==> config.mk <==
export PLATFORM = asap7
export DESIGN_NAME = ring_count
export DESIGN_NICKNAME = d
export VERILOG_FILES = /design/src/rtl/ring_count.sv
export SDC_FILE = /design/constraint.sdc
export NUM_CORES = 1
export LEC_CHECK = 0
export BUFFER_PORTS_ARGS = -buffer_cell BUFx2_ASAP7_75t_R
export CELL_PAD_IN_SITES_DETAIL_PLACEMENT = 1
export CELL_PAD_IN_SITES_GLOBAL_PLACEMENT = 1
export CORE_AREA = 1 1 16.2 16.4
export CORNER = BC
export CTS_CLUSTER_DIAMETER = 10
export DETAILED_ROUTE_END_ITERATION = 10
export DIE_AREA = 0 0 17.2 17.4
export GPL_ROUTABILITY_DRIVEN = 0
export GPL_TIMING_DRIVEN = 0
export PLACE_DENSITY_LB_ADDON = 0.1
export SKIP_CTS_REPAIR_TIMING = 1
export SYNTH_ARGS = -nofsm -noshare
export SYNTH_HDL_FRONTEND = slang
export SYNTH_SLANG_ARGS = --single-unit
export TNS_END_PERCENT = 100
==> constraint.sdc <==
# times in ps, capacitances in fF
create_clock -name clk_sys -period 525 [get_ports clk_sys]
set_input_delay 78.75 -clock clk_sys [delete_from_list [all_inputs] [get_ports clk_sys]]
set_output_delay 78.75 -clock clk_sys [all_outputs]
set_load 2 [all_outputs]
==> src/rtl/ring_count.sv <==
// Ring counter: counts hysteresis-qualified threshold crossings of a sample
// stream inside a hit window and captures the count when the window closes.
module ring_count #(
   parameter int unsigned DW = 16,
   parameter int unsigned CW = 16
) (
   input  logic          clk_sys,
   input  logic          rst_n,
   input  logic [DW-1:0] sm_data,
   input  logic          sm_vld,
   input  logic [DW-1:0] cfg_th,
   input  logic [DW-1:0] cfg_hys,
   input  logic [1:0]    cfg_mode,
   input  logic          stu_now_hit,
   input  logic          stu_now_lock,
   input  logic          force_end,
   output logic [CW-1:0] stu_ring,
   output logic [CW-1:0] stu_first,
   output logic          stu_ovf,
   output logic [CW-1:0] ph_ring,
   output logic          ph_vld
);

   typedef enum logic [1:0] {
      ST_IDLE = 2'd0,
      ST_HIT  = 2'd1,
      ST_LOCK = 2'd2
   } state_t;

   localparam logic [CW-1:0] CNT_MAX = '1;
   localparam logic [CW-1:0] CNT_ONE = CW'(1);

   state_t        state_q, state_d;
   logic          lvl_q, lvl_d;
   logic          hit_d;
   logic [CW-1:0] cnt_q, cnt_d;
   logic [CW-1:0] tmr_q, tmr_d;
   logic [CW-1:0] first_q, first_d;
   logic          ovf_q, ovf_d;

   logic [DW-1:0] lo_th;
   logic          rise_evt, fall_evt, evt;
   logic          win_open, win_close;
   logic [CW-1:0] tmr_inc, cnt_upd, first_upd;
   logic          ovf_upd;
   logic          capture;

   // Lower threshold saturates at zero when hysteresis exceeds the threshold.
   assign lo_th = (cfg_th > cfg_hys) ? (cfg_th - cfg_hys) : '0;

   always_comb begin
      lvl_d = lvl_q;
      if (sm_vld) begin
         if (sm_data >= cfg_th) begin
            lvl_d = 1'b1;
         end else if (sm_data < lo_th) begin
            lvl_d = 1'b0;
         end
      end
   end

   assign rise_evt = ~lvl_q & lvl_d;
   assign fall_evt = lvl_q & ~lvl_d;

   always_comb begin
      case (cfg_mode)
         2'd0:    evt = rise_evt;
         2'd1:    evt = fall_evt;
         default: evt = rise_evt | fall_evt;
      endcase
   end

   assign win_open  = stu_now_hit & ~hit_d;
   assign win_close = ~stu_now_hit & hit_d;

   // Per-cycle update while counting; also the value captured on close.
   always_comb begin
      tmr_inc   = (tmr_q == CNT_MAX) ? tmr_q : tmr_q + CNT_ONE;
      cnt_upd   = cnt_q;
      ovf_upd   = ovf_q;
      first_upd = first_q;
      if (evt) begin
         if (cnt_q == CNT_MAX) begin
            ovf_upd = 1'b1;
         end else begin
            cnt_upd = cnt_q + CNT_ONE;
         end
         if ((cnt_q == CNT_ONE) && !ovf_q) begin
            first_upd = tmr_inc;
         end
      end
   end

   assign capture = (state_q == ST_HIT) & win_close;

   always_comb begin
      state_d = state_q;
      cnt_d   = cnt_q;
      tmr_d   = tmr_q;
      first_d = first_q;
      ovf_d   = ovf_q;
      if (force_end) begin
         state_d = ST_IDLE;
         cnt_d   = '0;
         ovf_d   = 1'b0;
         tmr_d   = '0;
      end else begin
         case (state_q)
            ST_IDLE: begin
               if (win_open) begin
                  state_d = ST_HIT;
                  cnt_d   = CNT_ONE;
                  ovf_d   = 1'b0;
                  tmr_d   = '0;
                  first_d = '1;
               end
            end
            ST_HIT: begin
               cnt_d   = cnt_upd;
               ovf_d   = ovf_upd;
               first_d = first_upd;
               tmr_d   = tmr_inc;
               if (win_close) begin
                  if (stu_now_lock) begin
                     state_d = ST_LOCK;
                  end else begin
                     state_d = ST_IDLE;
                     cnt_d   = '0;
                     ovf_d   = 1'b0;
                  end
               end
            end
            ST_LOCK: begin
               if (win_open) begin
                  state_d = ST_HIT;
                  cnt_d   = CNT_ONE;
                  ovf_d   = 1'b0;
                  tmr_d   = '0;
                  first_d = '1;
               end else if (!stu_now_lock) begin
                  state_d = ST_IDLE;
                  cnt_d   = '0;
                  ovf_d   = 1'b0;
               end
            end
            default: begin
               state_d = ST_IDLE;
               cnt_d   = '0;
               ovf_d   = 1'b0;
            end
         endcase
      end
   end

   always_ff @(posedge clk_sys or negedge rst_n) begin
      if (!rst_n) begin
         state_q <= ST_IDLE;
         lvl_q   <= 1'b0;
         hit_d   <= 1'b0;
         cnt_q   <= '0;
         tmr_q   <= '0;
         first_q <= '1;
         ovf_q   <= 1'b0;
      end else begin
         state_q <= state_d;
         lvl_q   <= lvl_d;
         hit_d   <= stu_now_hit;
         cnt_q   <= cnt_d;
         tmr_q   <= tmr_d;
         first_q <= first_d;
         ovf_q   <= ovf_d;
      end
   end

   // Capture uses the pre-clear update so a simultaneous force_end still records.
   always_ff @(posedge clk_sys or negedge rst_n) begin
      if (!rst_n) begin
         stu_ring  <= '0;
         stu_first <= '0;
         stu_ovf   <= 1'b0;
         ph_vld    <= 1'b0;
      end else begin
         ph_vld <= capture & ~force_end;
         if (capture) begin
            stu_ring  <= cnt_upd;
            stu_first <= first_upd;
            stu_ovf   <= ovf_upd;
         end
      end
   end

   assign ph_ring = stu_ring;

endmodule

==> asap7_excerpts/config.mk <==
# Excerpt of asap7/config.mk
# The design's config.mk overrides what is set with ?=.
export DONT_USE_CELLS          = *x1p*_ASAP7* *xp*_ASAP7*
export DONT_USE_CELLS          += SDF* ICG*
export PLACE_DENSITY ?= 0.60
export MIN_ROUTING_LAYER       ?= M2
export MIN_CLK_ROUTING_LAYER   ?= M4
export MAX_ROUTING_LAYER       ?= M7
==> asap7_excerpts/tech.lef <==
# Excerpt of asap7/lef/asap7_tech_1x_201209.lef
LAYER M1
  TYPE ROUTING ;
  DIRECTION VERTICAL ;
  PITCH 0.036 ;
  WIDTH 0.018 ;
END M1
LAYER M2
  TYPE ROUTING ;
  DIRECTION HORIZONTAL ;
  WIDTH 0.018 ;
  PITCH 0.045 0.036 ;
END M2
LAYER M3
  TYPE ROUTING ;
  DIRECTION VERTICAL ;
  PITCH 0.036 ;
  WIDTH 0.018 ;
END M3
LAYER M4
  TYPE ROUTING ;
  DIRECTION HORIZONTAL ;
  PITCH 0.048 ;
  WIDTH 0.024 ;
END M4
LAYER M5
  TYPE ROUTING ;
  DIRECTION VERTICAL ;
  PITCH 0.048 ;
  WIDTH 0.024 ;
END M5
LAYER M6
  TYPE ROUTING ;
  DIRECTION HORIZONTAL ;
  PITCH 0.064 ;
  WIDTH 0.032 ;
END M6
LAYER M7
  TYPE ROUTING ;
  DIRECTION VERTICAL ;
  PITCH 0.064 ;
  WIDTH 0.032 ;
  TYPE ROUTING ;
  DIRECTION VERTICAL ;
END M7
# Excerpt of asap7/lef/asap7sc7p5t_28_R_1x_220121a.lef
SITE asap7sc7p5t
  CLASS CORE ;
  SIZE 0.054 BY 0.270 ;
END asap7sc7p5t
==> asap7_excerpts/setRC.tcl <==
# Excerpt of asap7/setRC.tcl
# kohm/um and fF/um, for estimates until the routed wires are extracted.
set_layer_rc -layer M2 -resistance 4.62311E-02 -capacitance 1.84542E-01
set_layer_rc -layer M3 -resistance 3.63251E-02 -capacitance 1.53955E-01
set_layer_rc -layer M4 -resistance 2.03083E-02 -capacitance 1.89434E-01
set_layer_rc -layer M5 -resistance 1.93005E-02 -capacitance 1.71593E-01
set_layer_rc -layer M6 -resistance 1.18619E-02 -capacitance 1.76146E-01
set_layer_rc -layer M7 -resistance 1.25311E-02 -capacitance 1.47030E-01
set_wire_rc -signal -resistance 3.23151E-02 -capacitance 1.73323E-01
set_wire_rc -clock -resistance 5.13971E-02 -capacitance 1.44549E-01
==> asap7_excerpts/cells.lib <==
/* Parts of the Liberty data used for synthesis and timing (excerpt, values as in the source). It
   holds, for a selection of cell families, the type with the most total area after synthesis of the
   first run. Some cells of the worst setup path after layout of the first run are included. Delay
   tables are given for some arcs of that path, cut to the rows and columns near its slews and
   loads. Of an arc's conditions, only those that set its delay on the path are kept. All files have
   the units and conditions of the first. Other cells, attributes and tables are omitted. */
/* asap7/lib/NLDM/asap7sc7p5t_AO_RVT_FF_nldm_211120.lib.gz */
library (asap7sc7p5t_AO_RVT_FF_nldm_211120) {
  delay_model : table_lookup;
  capacitive_load_unit (1,ff);
  leakage_power_unit : "1pW";
  time_unit : "1ps";
  voltage_unit : "1V";
  nom_temperature : 0;
  nom_voltage : 0.77;
  operating_conditions (PVT_0P77V_0C) {
    process : 1;
    temperature : 0;
    voltage : 0.77;
  }
  lu_table_template (delay_template_7x7_x1) {
    variable_1 : input_net_transition;
    variable_2 : total_output_net_capacitance;
  }
  cell (AO22x1_ASAP7_75t_R) {
    area : 0.13122;
    pin (Y) {
      direction : output;
      function : "(A1 * A2) + (B1 * B2)";
      max_capacitance : 46.08;
      timing () {
        related_pin : "B1";
        timing_sense : positive_unate;
        timing_type : combinational;
        when : "(!A1 * A2 * B2)";
        cell_fall (delay_template_7x7_x1) {
          index_1 ("5, 10, 20");
          index_2 ("0.72, 1.44");
          values ( \
            "17.9028, 20.2715", \
            "19.3033, 21.6672", \
            "22.463, 24.8038" \
          );
        }
      }
    }
    pin (A1) {
      direction : input;
      capacitance : 0.415121;
    }
    pin (A2) {
      direction : input;
      capacitance : 0.451093;
    }
    pin (B1) {
      direction : input;
      capacitance : 0.439486;
    }
    pin (B2) {
      direction : input;
      capacitance : 0.466129;
    }
  }
}
/* asap7/lib/NLDM/asap7sc7p5t_INVBUF_RVT_FF_nldm_220122.lib.gz */
library (asap7sc7p5t_INVBUF_RVT_FF_nldm_211120) {
  lu_table_template (delay_template_7x7_x1) {
    variable_1 : input_net_transition;
    variable_2 : total_output_net_capacitance;
  }
  cell (BUFx2_ASAP7_75t_R) {
    area : 0.0729;
    pin (Y) {
      direction : output;
      function : "A";
      max_capacitance : 92.16;
      timing () {
        related_pin : "A";
        timing_sense : positive_unate;
        timing_type : combinational;
        cell_rise (delay_template_7x7_x1) {
          index_1 ("5, 10");
          index_2 ("1.44, 2.88, 5.76");
          values ( \
            "12.833, 15.1458, 19.2469", \
            "14.375, 16.6819, 20.7855" \
          );
        }
      }
    }
    pin (A) {
      direction : input;
      capacitance : 0.577042;
    }
  }
  cell (INVx1_ASAP7_75t_R) {
    area : 0.04374;
    leakage_power () {
      value : 32.6162;
    }
    pin (Y) {
      direction : output;
      function : "!A";
      max_capacitance : 46.08;
      timing () {
        related_pin : "A";
        timing_sense : negative_unate;
        timing_type : combinational;
        cell_fall (delay_template_7x7_x1) {
          index_1 ("5, 10, 20, 40");
          index_2 ("0.72, 1.44, 2.88, 5.76");
          values ( \
            "4.69356, 6.37879, 9.72935, 16.3992", \
            "5.91043, 7.93671, 11.3697, 17.9746", \
            "7.4414, 10.1602, 14.3589, 21.2492", \
            "9.35102, 13.0167, 18.6943, 27.2499" \
          );
        }
      }
    }
    pin (A) {
      direction : input;
      capacitance : 0.683716;
    }
  }
}
/* asap7/lib/NLDM/asap7sc7p5t_OA_RVT_FF_nldm_211120.lib.gz */
library (asap7sc7p5t_OA_RVT_FF_nldm_211120) {
  lu_table_template (delay_template_7x7_x1) {
    variable_1 : input_net_transition;
    variable_2 : total_output_net_capacitance;
  }
  cell (OA21x2_ASAP7_75t_R) {
    area : 0.10206;
    pin (Y) {
      direction : output;
      function : "(A1 * B) + (A2 * B)";
      max_capacitance : 92.16;
      timing () {
        related_pin : "A2";
        timing_sense : positive_unate;
        timing_type : combinational;
        cell_fall (delay_template_7x7_x1) {
          index_1 ("10, 20");
          index_2 ("1.44, 2.88");
          values ( \
            "18.2879, 20.7219", \
            "21.2878, 23.7336" \
          );
        }
      }
    }
    pin (A1) {
      direction : input;
      capacitance : 0.618357;
    }
    pin (A2) {
      direction : input;
      capacitance : 0.64849;
    }
    pin (B) {
      direction : input;
      capacitance : 0.636321;
    }
  }
}
/* asap7/lib/NLDM/asap7sc7p5t_SIMPLE_RVT_FF_nldm_211120.lib.gz */
library (asap7sc7p5t_SIMPLE_RVT_FF_nldm_250407) {
  lu_table_template (delay_template_7x7) {
    variable_1 : input_net_transition;
    variable_2 : total_output_net_capacitance;
  }
  cell (AND2x2_ASAP7_75t_R) {
    area : 0.08748;
    pin (Y) {
      direction : output;
      function : "(A * B)";
      max_capacitance : 92.16;
      timing () {
        related_pin : "A";
        timing_sense : positive_unate;
        timing_type : combinational;
        cell_fall (delay_template_7x7) {
          index_1 ("20, 40");
          index_2 ("1.44, 2.88");
          values ( \
            "19.8157, 22.0731", \
            "25.0816, 27.4386" \
          );
        }
      }
    }
    pin (A) {
      direction : input;
      capacitance : 0.565527;
    }
    pin (B) {
      direction : input;
      capacitance : 0.577011;
    }
  }
  cell (FAx1_ASAP7_75t_R) {
    area : 0.20412;
    pin (CON) {
      direction : output;
      function : "(!A * !B) + (!A * !CI) + (!B * !CI)";
      max_capacitance : 46.08;
      timing () {
        related_pin : "CI";
        timing_sense : negative_unate;
        timing_type : combinational;
        when : "(!A * B)";
        cell_rise (delay_template_7x7) {
          index_1 ("5, 10, 20");
          index_2 ("0.72, 1.44, 2.88");
          values ( \
            "13.4748, 17.357, 24.9282", \
            "14.9002, 18.8075, 26.4331", \
            "17.9819, 21.8717, 29.5052" \
          );
        }
      }
    }
    pin (SN) {
      direction : output;
      function : "(A * B * !CI) + (A * !B * CI) + (!A * B * CI) + (!A * !B * !CI)";
      max_capacitance : 46.08;
    }
    pin (A) {
      direction : input;
      capacitance : 2.04328;
    }
    pin (B) {
      direction : input;
      capacitance : 2.24198;
    }
    pin (CI) {
      direction : input;
      capacitance : 1.65129;
    }
  }
  cell (XNOR2x2_ASAP7_75t_R) {
    area : 0.16038;
    cell_leakage_power : 154.365;
    leakage_power () {
      value : 154.365;
    }
    pin (Y) {
      direction : output;
      function : "(A * B) + (!A * !B)";
      max_capacitance : 92.16;
    }
    pin (A) {
      direction : input;
      capacitance : 1.08224;
    }
    pin (B) {
      direction : input;
      capacitance : 1.01434;
    }
  }
}
/* asap7/lib/NLDM/asap7sc7p5t_SEQ_RVT_FF_nldm_220123.lib */
library (asap7sc7p5t_SEQ_RVT_FF_nldm_220123) {
  cell (DFFASRHQNx1_ASAP7_75t_R) {
    area : 0.37908;
    leakage_power () {
      value : 190.671;
    }
    pin (QN) {
      direction : output;
      function : "IQN";
      max_capacitance : 46.08;
    }
    pin (CLK) {
      direction : input;
      capacitance : 0.503152;
    }
    pin (D) {
      direction : input;
      capacitance : 0.623429;
    }
    pin (RESETN) {
      direction : input;
      capacitance : 0.802909;
    }
    pin (SETN) {
      direction : input;
      capacitance : 1.16446;
    }
    ff (IQN,IQNN) {
      clear : "!SETN";
      clocked_on : "CLK";
      next_state : "!D";
      preset : "!RESETN";
    }
  }
}
**Cells and area after synthesis of the first run, for the excerpt's cell types**

Cells by type:

| library cell | count | total area (um^2) |
|---|---|---|
| DFFASRHQNx1 | 87 | 32.980 |
| XNOR2x2 | 41 | 6.576 |
| INVx1 | 102 | 4.461 |
| BUFx2 | 48 | 3.499 |
| OA21x2 | 32 | 3.266 |
| AND2x2 | 37 | 3.237 |
| AO22x1 | 6 | 0.787 |
| FAx1 | 1 | 0.204 |
| types not in the excerpt (38) | 444 | 51.832 |
| all cells | 798 | 106.842 |

**Cell delays on the worst setup path of the routed design of the first run**

With extracted wires. A load is pins plus wire; the timer also models wire resistance, so a delay can differ from the table's value at that load.

- Path type: input-to-reg
- Input arrival: 78.8 ps

Arcs:

| library cell | arc | edges | input wire delay (ps) | slew at the input (ps) | fanout | load (fF) | cell delay (ps) | arrival at the output (ps) |
|---|---|---|---|---|---|---|---|---|
| BUFx2 | A to Y | rise to rise | 0.0 | 0.1 | 2 | 1.86 | 12.0 | 90.7 |
| INVx1 | A to Y | rise to fall | 0.1 | 8.8 | 5 | 3.87 | 13.1 | 103.9 |
| AND2x2 | A to Y | fall to fall | 0.4 | 21.8 | 1 | 1.72 | 20.7 | 125.0 |
| FAx1 | CI to CON | fall to rise | 0.1 | 8.2 | 2 | 1.90 | 20.7 | 145.8 |
| INVx1 | A to Y | rise to fall | 0.1 | 37.5 | 1 | 1.27 | 11.8 | 157.7 |
| MAJx2 | C to Y | fall to fall | 0.2 | 14.8 | 3 | 3.34 | 25.1 | 182.9 |
| AO211x2 | A2 to Y | fall to fall | 0.3 | 14.3 | 2 | 2.68 | 20.8 | 204.1 |
| OA21x2 | A2 to Y | fall to fall | 0.6 | 11.5 | 1 | 1.15 | 18.2 | 222.9 |
| AO211x2 | A1 to Y | fall to fall | 0.1 | 7.3 | 2 | 1.51 | 17.4 | 240.5 |
| BUFx3 | A to Y | fall to fall | 0.1 | 8.2 | 10 | 8.97 | 19.8 | 260.4 |
| OR3x1 | A to Y | fall to fall | 0.4 | 19.1 | 1 | 0.60 | 21.4 | 282.2 |
| AO22x1 | B1 to Y | fall to fall | 0.1 | 7.9 | 1 | 0.67 | 18.5 | 300.8 |
| AO221x1 | C to Y | fall to fall | 0.1 | 7.8 | 1 | 0.82 | 21.9 | 322.8 |
| AND4x1 | A to Y | fall to fall | 0.1 | 9.2 | 3 | 3.44 | 18.2 | 341.1 |
| OA22x2 | B2 to Y | fall to fall | 0.5 | 20.2 | 6 | 6.91 | 31.1 | 372.6 |
| OR3x2 | B to Y | fall to fall | 1.5 | 24.2 | 2 | 3.25 | 31.5 | 405.6 |
| AO21x1 | A2 to Y | fall to fall | 0.4 | 15.4 | 1 | 1.37 | 18.2 | 424.1 |
| BUFx6f | A to Y | fall to fall | 0.1 | 10.6 | 7 | 11.98 | 17.1 | 441.3 |
| BUFx12f | A to Y | fall to fall | 2.6 | 16.6 | 10 | 14.97 | 17.4 | 461.3 |
| AOI22x1 | A2 to Y | fall to rise | 2.8 | 14.8 | 1 | 0.74 | 11.1 | 475.2 |

- Arrival time: 475.3 ps
- Required time: 559.6 ps
- Slack: 84.4 ps

==> results of run 1 <==
[placed cells by master, fill, tap and decap left out, types with 13 or more instances in the layout]
master / netlist / routed
AOI21x1: 13 / 13
AND4x1: 20 / 20
NOR2x1: 23 / 23
OR2x2: 23 / 23
AOI22x1: 23 / 23
INVx1: 102 / 102
OAI21x1: 25 / 25
AO221x1: 15 / 15
AO21x1: 47 / 47
OR3x1: 45 / 45
BUFx2: 48 / 144
DFFASRHQNx1: 87 / 87
OAI22x1: 15 / 15
OA211x2: 13 / 13
TIEHIx1: 1 / 87
XNOR2x2: 41 / 41
AND2x2: 37 / 37
OA21x2: 32 / 32
AND3x1: 46 / 46
NAND2x1: 24 / 24
AOI211x1: 20 / 20
[synthesized netlist by cell type (all sizes together) (4+ instances only)]
library cell,n
OR3,46
NOR2,24
OA211,13
NOR3,4
BUF,58
AO211,5
OA21,32
AO21,47
AND4,20
OR4,8
AOI211,20
AND5,4
OA31,7
AND3,46
NAND2,24
DFFASRHQN,87
OAI21,25
INV,102
AO31,6
XOR2,10
OR2,23
AOI21,13
AND2,37
AOI221,4
MAJ,12
AO221,15
AO22,6
OA22,6
XNOR2,45
OAI22,15
AOI22,23
[layer usage]
layer  GRT usage, %  vias to the layer above  part of all wire [%]
M7                0                        -                     0
M6                0                        0                     0
M5             2.08                        0                   2.2
M4             2.03                       55                   6.6
M3             19.9                      335                    51
M2             21.9                     4503                    41
M1                -                     3108                     -
[worst paths after layout]
path	startpoint	end	slack [ps]	depth (start not counted)
setup / recovery	cfg_th[0]	first_q[6]$_DFFE_PN1P_	84	20
hold / removal	stu_now_hit	hit_d$_DFF_PN0_	30	1
setup reg to reg	tmr_q[3]$_DFFE_PN0P_	stu_first[5]$_DFFE_PN0P_	147	13
hold reg to reg	first_q[1]$_DFFE_PN1P_	first_q[1]$_DFFE_PN1P_	38	1
max in group asynchronous	rst_n	first_q[1]$_DFFE_PN1P_	405	2
min in group asynchronous	rst_n	stu_first[9]$_DFFE_PN0P_	40	1
[layout make-up]
| class | count | share of cell area (%) |
|---|---|---|
| clock inverters | 7 | 0.874 |
| repair buffers | 98 | 6.19 |
| plain buffers | 58 | 3.85 |
| clock buffers | 9 | 0.744 |
| flip-flops and latches | 87 | 26.7 |
| well taps | 112 | 2.64 |
| tie cells | 87 | 3.08 |
| inverters | 102 | 3.61 |
| multi-input cells | 550 | 52.3 |
[power by group through the flow]
stage	clock (mW)	sequential (mW)	combinational [mW]
2_1_floorplan	0	0.203	0.173
3_3_place_gp	0	0.205	0.220
3_5_place_dp	0	0.205	0.223
4_1_cts	0.153	0.199	0.223
5_1_grt	0.159	0.200	0.233
6_report	0.150	0.199	0.222
[flip-flops by register name (all words and copies together) (netlist names)]
| name | flops |
|---|---|
| lvl_q | 1 |
| first_q | 16 |
| stu_first | 16 |
| cnt_q | 16 |
| state_q | 2 |
| hit_d | 1 |
| stu_ovf | 1 |
| tmr_q | 16 |
| ph_ring | 16 |
| ph_vld | 1 |
| ovf_q | 1 |
[stage by stage]
step	area [um^2]	instances	hold WS [ps]	total power [mW]	worst slack (ps)
final	124	1110	30.5	0.571	84.4
after global routing	124	1110	28.5	0.592	74.9
after CTS	124	1110	29.1	0.575	87.8
after detailed placement	122	1094	37.8	0.428	35.6
after global placement	121	1092	37.4	0.425	38.1
after floorplan	111	884	36.4	0.377	81.3
[cell families (layout without fill, tap and decap cells)]
| family | count (synthesis) | in the layout | share of synthesized area [%] |
|---|---|---|---|
| AO/OA/AOI/OAI | 242 | 242 | 29.8 |
| buffers and inverters | 160 | 274 | 8.62 |
| AND/OR/NAND/NOR | 240 | 240 | 20.7 |
| XOR/XNOR | 55 | 55 | 8.31 |
| flip-flops | 87 | 87 | 30.9 |
| other | 1 | 87 | 0.0409 |
| adder cells (fa/ha/maj) | 13 | 13 | 1.66 |
==> implementation parameters, run 1 <==
Parameter                              Value

Run status
  Result of the run    completed

Floorplan
  Standard-cell rows    56
  Initial Util    roughly 47%
  Horizontal die dimension    roughly 17 um
  Overall die area    approximately 300 um^2
  Area of the placeable core    229 um^2
  Number of top-level pins    around 110
  Die height    roughly 17 um

Hold path
  Class of the worst hold path    in -> reg

Global routing
  Total global routing overflow    0
  Global-route wire length before repair    approximately 3800 um
  Total routing resource utilization after global routing    9.47%
  Number of global-route vias before repair    approximately 7.7k
  Pin count of the biggest net entering global routing    32

Synth
  Cells after Synth    798
  Area of the mapped netlist    between 100 and 150 um^2
  Fraction of post-synthesis cell area in the top cell type by area    a little under a third
  Number of library cell types mapped by synthesis    46
  Yosys Warn Count    1
  Share of synthesized flip-flops with an asynchronous set or reset    between 90% and 100%
  Number of synthesized register bits    87
  Sequential fraction of the synthesis area    ~31%
  Post-synth top flop    DFFASRHQNx1
  Synth area leaders    DFFASRHQNx1 31%, XNOR2x2 6.2%, INVx1 4.2%
  Largest area contributor in the netlist    DFFASRHQNx1
  Mean Syn Cell Area    around 0.13 um^2

Pwr
  Leakage    slightly above 70 nW
  Switching power of the nets    around 0.22 mW
  Proportion of power drawn by flip-flops and latches    34.8%
  Clk pwr share    a little over a quarter
  Pwr Density    ~4600 nW/um^2
  Int Pwr    about 0.35 mW
  Share of power burned in combinational logic    between 30% and 40%
  Worst vdd ir    roughly 1600 uV
  Sw Ratio    between 30% and 40%

Route
  M2 Wirelength    between 900 and 1000 um
  Routed via count divided by cell count    ~7
  Iteration-0 DRC Markers    between 150 and 200
  M4 wire length    between 150 and 200 um
  Length of the first detailed-routing pass in iterations    4
  DRC Markers    0
  M3 routed WL    approximately 1200 um
  Wire length per cell after detailed routing    2.09 um
  Remaining antenna violation count    0
  Total wire length    ~2300 um
  Total number of vias    8001

CTS
  TritonCTS clock tree    built
  Clock slew at the register clock pins of the worst setup and hold paths    around 21 ps
  Maximum buffer depth of the clock tree    2
  Clock buffers created by TritonCTS    9
  Number of clock sinks    between 80 and 90
  Number of levels the H-tree was split into    3
  Clock latency of the later-clocked register in the worst-skew pair    about 51 ps
  Library cell used as clock root buffer    BUFx4

Timing
  Final-report hold violation count    0
  Worst slew margin    65.7%
  Layout Skew    ~4.4 ps
  Pin slew with the least headroom to its limit    between 100 and 150 ps
  Max Clock Freq    roughly 2.3 GHz
  Fin. max-slew vios    0
  Count of endpoints failing setup in the final report    0
  Final period utilization    between 80% and 90%
  Setup repair after global routing missed its margin    false
  Minimum clock period    441 ps
  Final TNS setup    0 ps

Layout
  Filler Cells Inserted    1686
  Fraction of final layout cells sized beyond drive strength 1    ~37%
  Count of antenna diodes in the layout    0
  Layout Utilization    between 50% and 60%
  Area taken by flip-flops and latches    ~33 um^2
  Multi-input combinational cell area    approximately 65 um^2
  Nets@finish    1050
  Area Growth Syn to Fin    15.6%

Place
  Count of input and output buffers    between 90 and 100
  Sum of net half-perimeters after detailed placement    1890 um

Setup path
  Buf/Inv on CP    6
  Cell family contributing the most delay on the critical path    compound AO/OA/AOI/OAI gates
  Critical path capture point type    flip-flop
  Series of cell instances along the critical path    BUFx2, INVx1, AND2x2, FAx1, INVx1, MAJx2, AO211x2, OA21x2, AO211x2, BUFx3, OR3x1, AO22x1, AO221x1, AND4x1, OA22x2, OR3x2, AO21x1, BUFx6f, BUFx12f, AOI22x1
  Data required time of the worst path    roughly 560 ps
  Stage delay of the slowest cell on the critical path    ~31 ps
  CP Max Fanout    10
  Sort of element at the start of the critical path    primary input
  Arrival time of data at the critical path endpoint    475 ps
  Max stage delay cell, worst path    OR3x2
  Category of the critical setup timing path    in -> reg

Flow run
  Max-cap violations    0
(Power assumes the default switching activity.)
==> run 2, diff against run 1 <==
- clock period: 525 -> 420 ps (I/O delays scaled with it)
==> run 2 against run 1 <==
  * Combinational power is 26% higher
  * Utilization up 0.64 points
  * Via count shrank 0.27%
  * Routed wire length is essentially flat
==> implementation parameters, run 2 (synthesis results as in run 1) <==
Parameter                              Value

Setup path
  Max stage delay cell, worst path    OR3x2 (unchanged)
  Critical register-to-register path endpoint    stu_first[5]$_DFFE_PN0P_ (unchanged)
  Slack of the worst reg-to-reg path    44 ps (was 147 ps)
  Category of the critical setup timing path    in -> reg (unchanged)
  Arrival time of data at the critical path endpoint    448 ps (was 475 ps)
  Critical path capture point type    flip-flop (unchanged)
  Reg2reg start    tmr_q[3]$_DFFE_PN0P_ (unchanged)
  Stage delay of the slowest cell on the critical path    31 ps (about the same)
  Sort of element at the start of the critical path    primary input (unchanged)
  Reg2Reg Depth    13 (unchanged)
  Data required time of the worst path    456 ps (was 560 ps)
  Series of cell instances along the critical path    BUFx2, INVx2, AND2x4, FAx1, INVx1, MAJx2, AO211x2, OA21x2, AO211x2, BUFx6f, OR3x1, AO22x1, AO221x1, AND4x2, OA22x2, OR3x2, AO21x1, BUFx6f, BUFx12f, AOI22x1 (was BUFx2, INVx1, AND2x2, FAx1, INVx1, MAJx2, AO211x2, OA21x2, AO211x2, BUFx3, OR3x1, AO22x1, AO221x1, AND4x1, OA22x2, OR3x2, AO21x1, BUFx6f, BUFx12f, AOI22x1)
  CP Max Fanout    10 (unchanged)

Place
  Sum of net half-perimeters after detailed placement    1900 um (was 1890 um)
  Count of input and output buffers    96 (unchanged)

CTS
  TritonCTS clock tree    built (unchanged)
  Number of clock sinks    87 (unchanged)
  Library cell used as clock root buffer    BUFx4 (unchanged)
  Clock latency of the later-clocked register in the worst-skew pair    51 ps (about the same)
  Clock buffers created by TritonCTS    9 (unchanged)
  Number of levels the H-tree was split into    3 (unchanged)
  Clock slew at the register clock pins of the worst setup and hold paths    23 ps (was 21 ps)
  Maximum buffer depth of the clock tree    2 (unchanged)

Floorplan
  Horizontal die dimension    17.2 um (unchanged)
  Standard-cell rows    56 (unchanged)
  Number of top-level pins    106 (unchanged)
  Area of the placeable core    229 um^2 (unchanged)
  Initial Util    46.6% (unchanged)
  Die height    17.4 um (unchanged)
  Overall die area    299 um^2 (unchanged)

Route
  Total number of vias    7979 (was 8001)
  Remaining antenna violation count    0 (unchanged)
  Routed via count divided by cell count    7.18 (was 7.21)
  Wire length per cell after detailed routing    2.09 um (about the same)
  Total wire length    2320 um (about the same)
  DRC Markers    0 (unchanged)
  Iteration-0 DRC Markers    262 (was 163)
  Length of the first detailed-routing pass in iterations    4 (unchanged)

Timing
  Worst slack on hold paths    14.5 ps (was 30.5 ps)
  Layout Skew    5.16 ps (was 4.37 ps)
  Minimum clock period    roughly 410 ps
  Max Clock Freq    approximately 2.4 GHz
  Worst slew margin    60.1% (was 65.7%)
  Final period utilization    98.1%
  Pin slew with the least headroom to its limit    128 ps (was 110 ps)
  Fin. max-slew vios    0 (unchanged)
  Count of endpoints failing setup in the final report    0 (unchanged)
  Final-report hold violation count    0 (unchanged)

Global routing
  Total routing resource utilization after global routing    9.58% (was 9.47%)
  Total global routing overflow    0 (unchanged)
  Number of global-route vias before repair    7590 (was 7746)
  Pin count of the biggest net entering global routing    36 (was 32)
  Layer with the highest usage    M2 (unchanged)
  Routing usage on M3    19.6% (was 19.9%)
  M2 global-route usage    23.0% (was 21.9%)
  Global-route wire length before repair    3790 um (was 3750 um)
  M4 usage in global routing    2.13% (was 2.03%)

Pwr
  Pwr Density    5860 nW/um^2 (was 4620 nW/um^2)
  Worst vdd ir    2610 uV (was 1650 uV)
  Leakage    71.4 nW (was 70.5 nW)

Hold path
  Hold path endpoint    hit_d$_DFF_PN0_ (unchanged)
  Class of the worst hold path    in -> reg (unchanged)
  Startpoint of the most critical hold path    stu_now_hit (unchanged)
  Number of cells on the worst hold path    1 (unchanged)

Layout
  Filler Cells Inserted    1644 (was 1686)
  Count of antenna diodes in the layout    0 (unchanged)
  Area taken by flip-flops and latches    33.0 um^2 (unchanged)
  Layout Utilization    54.5% (was 53.8%)
  Area Growth Syn to Fin    17.0% (was 15.6%)
  Nets@finish    1052 (was 1050)
  Leading cell type in the layout, fill and taps excluded    BUFx2 (unchanged)
  Fraction of final layout cells sized beyond drive strength 1    37.4% (was 37.0%)
  Leading cell types in the layout, fill and taps excluded    144 x BUFx2, 101 x INVx1, 87 x DFFASRHQNx1, 87 x TIEHIx1, 47 x AO21x1 (was 144 x BUFx2, 102 x INVx1, 87 x DFFASRHQNx1, 87 x TIEHIx1, 47 x AO21x1)
  Multi-input combinational cell area    64.7 um^2 (was 64.6 um^2)

Flow run
  Max-cap violations    0 (unchanged)

Run status
  Result of the run    completed (unchanged)
[run 2: power breakdown]
part | total [mW] | leakage [nW] | switching, mW | internal, mW
clock network | 0.203 | 1.36 | 0.134 | 0.0688
logic | 0.280 | 60.3 | 0.144 | 0.137
registers | 0.248 | 9.80 | 0.0115 | 0.237
[run 2: stage by stage]
step	cell area, um^2	std cells	TNS [ps]	power, mW	setup WS [ps]
2_1_floorplan	111	884	-0.0330	0.473	-0.0330
3_3_place_gp	121	1092	-2068	0.532	-46.4
3_5_place_dp	122	1094	-2320	0.537	-49.4
4_1_cts	125	1110	0	0.736	2.30
5_1_grt	125	1112	-0.0105	0.760	-0.0105
6_report	125	1112	0	0.732	8.15
[run 2: layout make-up]
| class | count | area share (%) |
|---|---|---|
| Clock buffer | 9 | 0.735 |
| Buffer | 58 | 4.08 |
| Multi-Input combinational cell | 550 | 51.8 |
| Tap cell | 112 | 2.61 |
| Sequential cell | 87 | 26.4 |
| Clock inverter | 7 | 1.49 |
| Inverter | 102 | 3.58 |
| Tie cell | 87 | 3.05 |
| Timing Repair Buffer | 100 | 6.25 |
[run 2: how the worst max path moves through the flow]
stage,startpoint,cells past startpoint,endpoint
floorplan,cfg_th[8],16,first_q[10]$_DFFE_PN1P_
CTS,cfg_th[0],18,cnt_q[0]$_DFFE_PN0P_
global placement,cfg_th[0],18,cnt_q[0]$_DFFE_PN0P_
finish,cfg_th[0],20,first_q[10]$_DFFE_PN1P_
global route,cfg_th[0],20,first_q[12]$_DFFE_PN1P_
detailed placement,cfg_th[0],20,first_q[10]$_DFFE_PN1P_
[run 2: per-layer routing]
layer	vias to the layer above	wire, um
M7	-	0
M6	0	0
M5	0	44
M4	49	140
M3	308	1160
M2	4510	978
M1	3112	-
[run 2: critical path, delay by kind of cell]
family	cells	cell delay, ps
AOI/OAI and AO/OA	8	161
adders and majority gates	2	45
buffers and inverters	6	85
and+or+nand+nor	4	82
==> run 3, diff against run 2 <==
- CORE_AREA: 1 1 16.2 16.4 -> 1 1 16.1 16.3
- CTS_BUF_LIST: not set -> BUFx4_ASAP7_75t_R BUFx8_ASAP7_75t_R
- DIE_AREA: 0 0 17.2 17.4 -> 0 0 17.1 17.3
==> run 3 against run 2 <==
  * Die area decreased by 1.2%
  * Global-route usage about the same
  * Flip-flop and latch count did not move
  * First-iteration DRC count down 22%
  * Sequential share of layout area rose by 0.23 points
  * Hold slack improved by 2.4 ps
  * Largest power group unchanged
==> implementation parameters, run 3 (synthesis results as in run 1) <==
Parameter                              Value

Run status
  Result of the run    completed (unchanged)

Global routing
  Total routing resource utilization after global routing    9.53% (was 9.58%)
  Total global routing overflow    0 (unchanged)
  Global-route wire length before repair    3770 um (was 3790 um)
  Number of global-route vias before repair    7634 (was 7590)
  Pin count of the biggest net entering global routing    36 (unchanged)

CTS
  Number of clock sinks    87 (unchanged)
  Clock slew at the register clock pins of the worst setup and hold paths    20 ps (was 23 ps)
  Clock latency of the later-clocked register in the worst-skew pair    50 ps (was 51 ps)
  TritonCTS clock tree    built (unchanged)
  Number of levels the H-tree was split into    3 (unchanged)
  Maximum buffer depth of the clock tree    2 (unchanged)
  Library cell used as clock root buffer    BUFx4 (unchanged)
  Clock buffers created by TritonCTS    9 (unchanged)

Route
  Total wire length    2340 um (was 2320 um)
  M4 wire length    147 um (was 140 um)
  Length of the first detailed-routing pass in iterations    3 (was 4)
  M2 Wirelength    970 um (was 978 um)
  Total number of vias    8101 (was 7979)
  DRC Markers    0 (unchanged)
  Routed via count divided by cell count    7.29 (was 7.18)
  M3 routed WL    1180 um (was 1160 um)
  Iteration-0 DRC Markers    205 (was 262)
  Remaining antenna violation count    0 (unchanged)
  Wire length per cell after detailed routing    2.11 um (was 2.09 um)

Pwr
  Int Pwr    0.437 mW (was 0.442 mW)
  Share of power burned in combinational logic    39.2% (was 38.3%)
  Switching power of the nets    0.280 mW (was 0.289 mW)
  Pwr Density    5790 nW/um^2 (was 5860 nW/um^2)
  Worst vdd ir    1860 uV (was 2610 uV)
  Leakage    71.2 nW (was 71.4 nW)
  Proportion of power drawn by flip-flops and latches    34.7% (was 33.9%)
  Clk pwr share    26.2% (was 27.7%)
  Total Power Consumption    0.717 mW (was 0.732 mW)
  Sw Ratio    39.0% (was 39.5%)

Timing
  Fin. max-slew vios    0 (unchanged)
  Final period utilization    97.9% (was 98.1%)
  Setup ws final    8.93 ps (was 8.15 ps)
  Final-report hold violation count    0 (unchanged)
  Final TNS setup    0 ps (unchanged)
  Worst slack on hold paths    16.9 ps (was 14.5 ps)
  Minimum clock period    411 ps (was 412 ps)
  Worst slew margin    61.4% (was 60.1%)
  Setup repair after global routing missed its margin    false
  Max Clock Freq    2.43 GHz (about the same)
  Layout Skew    5.03 ps (was 5.16 ps)
  Pin slew with the least headroom to its limit    124 ps (was 128 ps)
  Count of endpoints failing setup in the final report    0 (unchanged)

Setup path
  Arrival time of data at the critical path endpoint    445 ps (was 448 ps)
  Series of cell instances along the critical path    BUFx2, INVx2, AND2x4, FAx1, INVx1, MAJx2, AO211x2, OAI21x1, OA21x2, XNOR2x2, OR3x1, AO221x1, AO211x2, OA22x2, OR3x2, AO21x1, BUFx6f, BUFx12f, AOI22x1 (was BUFx2, INVx2, AND2x4, FAx1, INVx1, MAJx2, AO211x2, OA21x2, AO211x2, BUFx6f, OR3x1, AO22x1, AO221x1, AND4x2, OA22x2, OR3x2, AO21x1, BUFx6f, BUFx12f, AOI22x1)
  Slack of the worst reg-to-reg path    44 ps (about the same)
  Buf/Inv on CP    5 (was 6)
  Data required time of the worst path    454 ps (was 456 ps)
  Cell repeated most along the worst path    AO211x2
  CP Max Fanout    10 (unchanged)
  Sort of element at the start of the critical path    primary input (unchanged)
  Max stage delay cell, worst path    OR3x2 (unchanged)
  Critical path capture point type    flip-flop (unchanged)
  Category of the critical setup timing path    in -> reg (unchanged)
  Cell family contributing the most delay on the critical path    compound AO/OA/AOI/OAI gates (unchanged)
  Stage delay of the slowest cell on the critical path    32 ps (was 31 ps)

Layout
  Layout Utilization    54.4% (was 54.5%)
  Filler-free cell count of the finished design    1111 (was 1112)
  Leading cell types in the layout, fill and taps excluded    144 x BUFx2, 101 x INVx1, 87 x DFFASRHQNx1, 87 x TIEHIx1, 47 x AO21x1 (unchanged)
  Leading cell type in the layout, fill and taps excluded    BUFx2 (unchanged)
  Multi-input combinational cell area    64.7 um^2 (unchanged)
  Filler Cells Inserted    1664 (was 1644)
  Fraction of final layout cells sized beyond drive strength 1    37.3% (was 37.4%)
  Area Growth Syn to Fin    16.0% (was 17.0%)
  Count of antenna diodes in the layout    0 (unchanged)
  Area taken by flip-flops and latches    33.0 um^2 (unchanged)
  Nets@finish    1051 (was 1052)
  Design Area, Final    124 um^2 (was 125 um^2)

Floorplan
  Standard-cell rows    56 (unchanged)
  Horizontal die dimension    17.1 um (was 17.2 um)
  Number of top-level pins    106 (unchanged)
  Area of the placeable core    228 um^2 (was 229 um^2)
  Initial Util    46.9% (was 46.6%)
  Die height    17.3 um (was 17.4 um)
  Overall die area    296 um^2 (was 299 um^2)

Place
  Post-placement setup slack    -48.1 ps (was -49.4 ps)
  Sum of net half-perimeters after detailed placement    1910 um (was 1900 um)
  Post-Place Cells    1094 (unchanged)
  Count of input and output buffers    96 (unchanged)
  Placed inst area    122 um^2 (unchanged)

Flow run
  Max-cap violations    0 (unchanged)

Hold path
  Class of the worst hold path    in -> reg (unchanged)
run 3: power by group through the flow:
stage / Clock (mW) / Combinational [mW] / Sequential, mW
final: 0.187 / 0.281 / 0.249
after floorplan: 0 / 0.218 / 0.254
after detailed placement: 0 / 0.281 / 0.256
after global routing: 0.199 / 0.294 / 0.250
after CTS: 0.191 / 0.281 / 0.249
after global placement: 0 / 0.277 / 0.256
run 3: per-layer routing:
layer,track usage (%),up-vias,part of all wire (%)
M7,0,-,0
M6,0,0,0
M5,1.92,0,2.1
M4,1.75,59,6.3
M3,20.0,355,50
M2,22.6,4577,41
M1,-,3110,-
run 3: path summary, 6_finish.rpt:
path,start,endpoint,cells past startpoint
worst max-delay path,cfg_th[0],first_q[8]$_DFFE_PN1P_,19
worst min-delay path,stu_now_hit,hit_d$_DFF_PN0_,1
worst max register to register,tmr_q[3]$_DFFE_PN0P_,stu_first[5]$_DFFE_PN0P_,13
worst min register to register,first_q[1]$_DFFE_PN1P_,first_q[1]$_DFFE_PN1P_,1
max in group asynchronous,rst_n,first_q[0]$_DFFE_PN1P_,2
min in group asynchronous,rst_n,stu_first[12]$_DFFE_PN0P_,1
run 3: cell type report:
type,count,area share [%]
well taps,112,2.64
repair buffers,99,6.24
clock inverters,7,0.706
multi-input cells,550,52.3
plain buffers,58,4.12
tie cells,87,3.07
flip-flops and latches,87,26.6
inverters,102,3.61
clock buffers,9,0.741
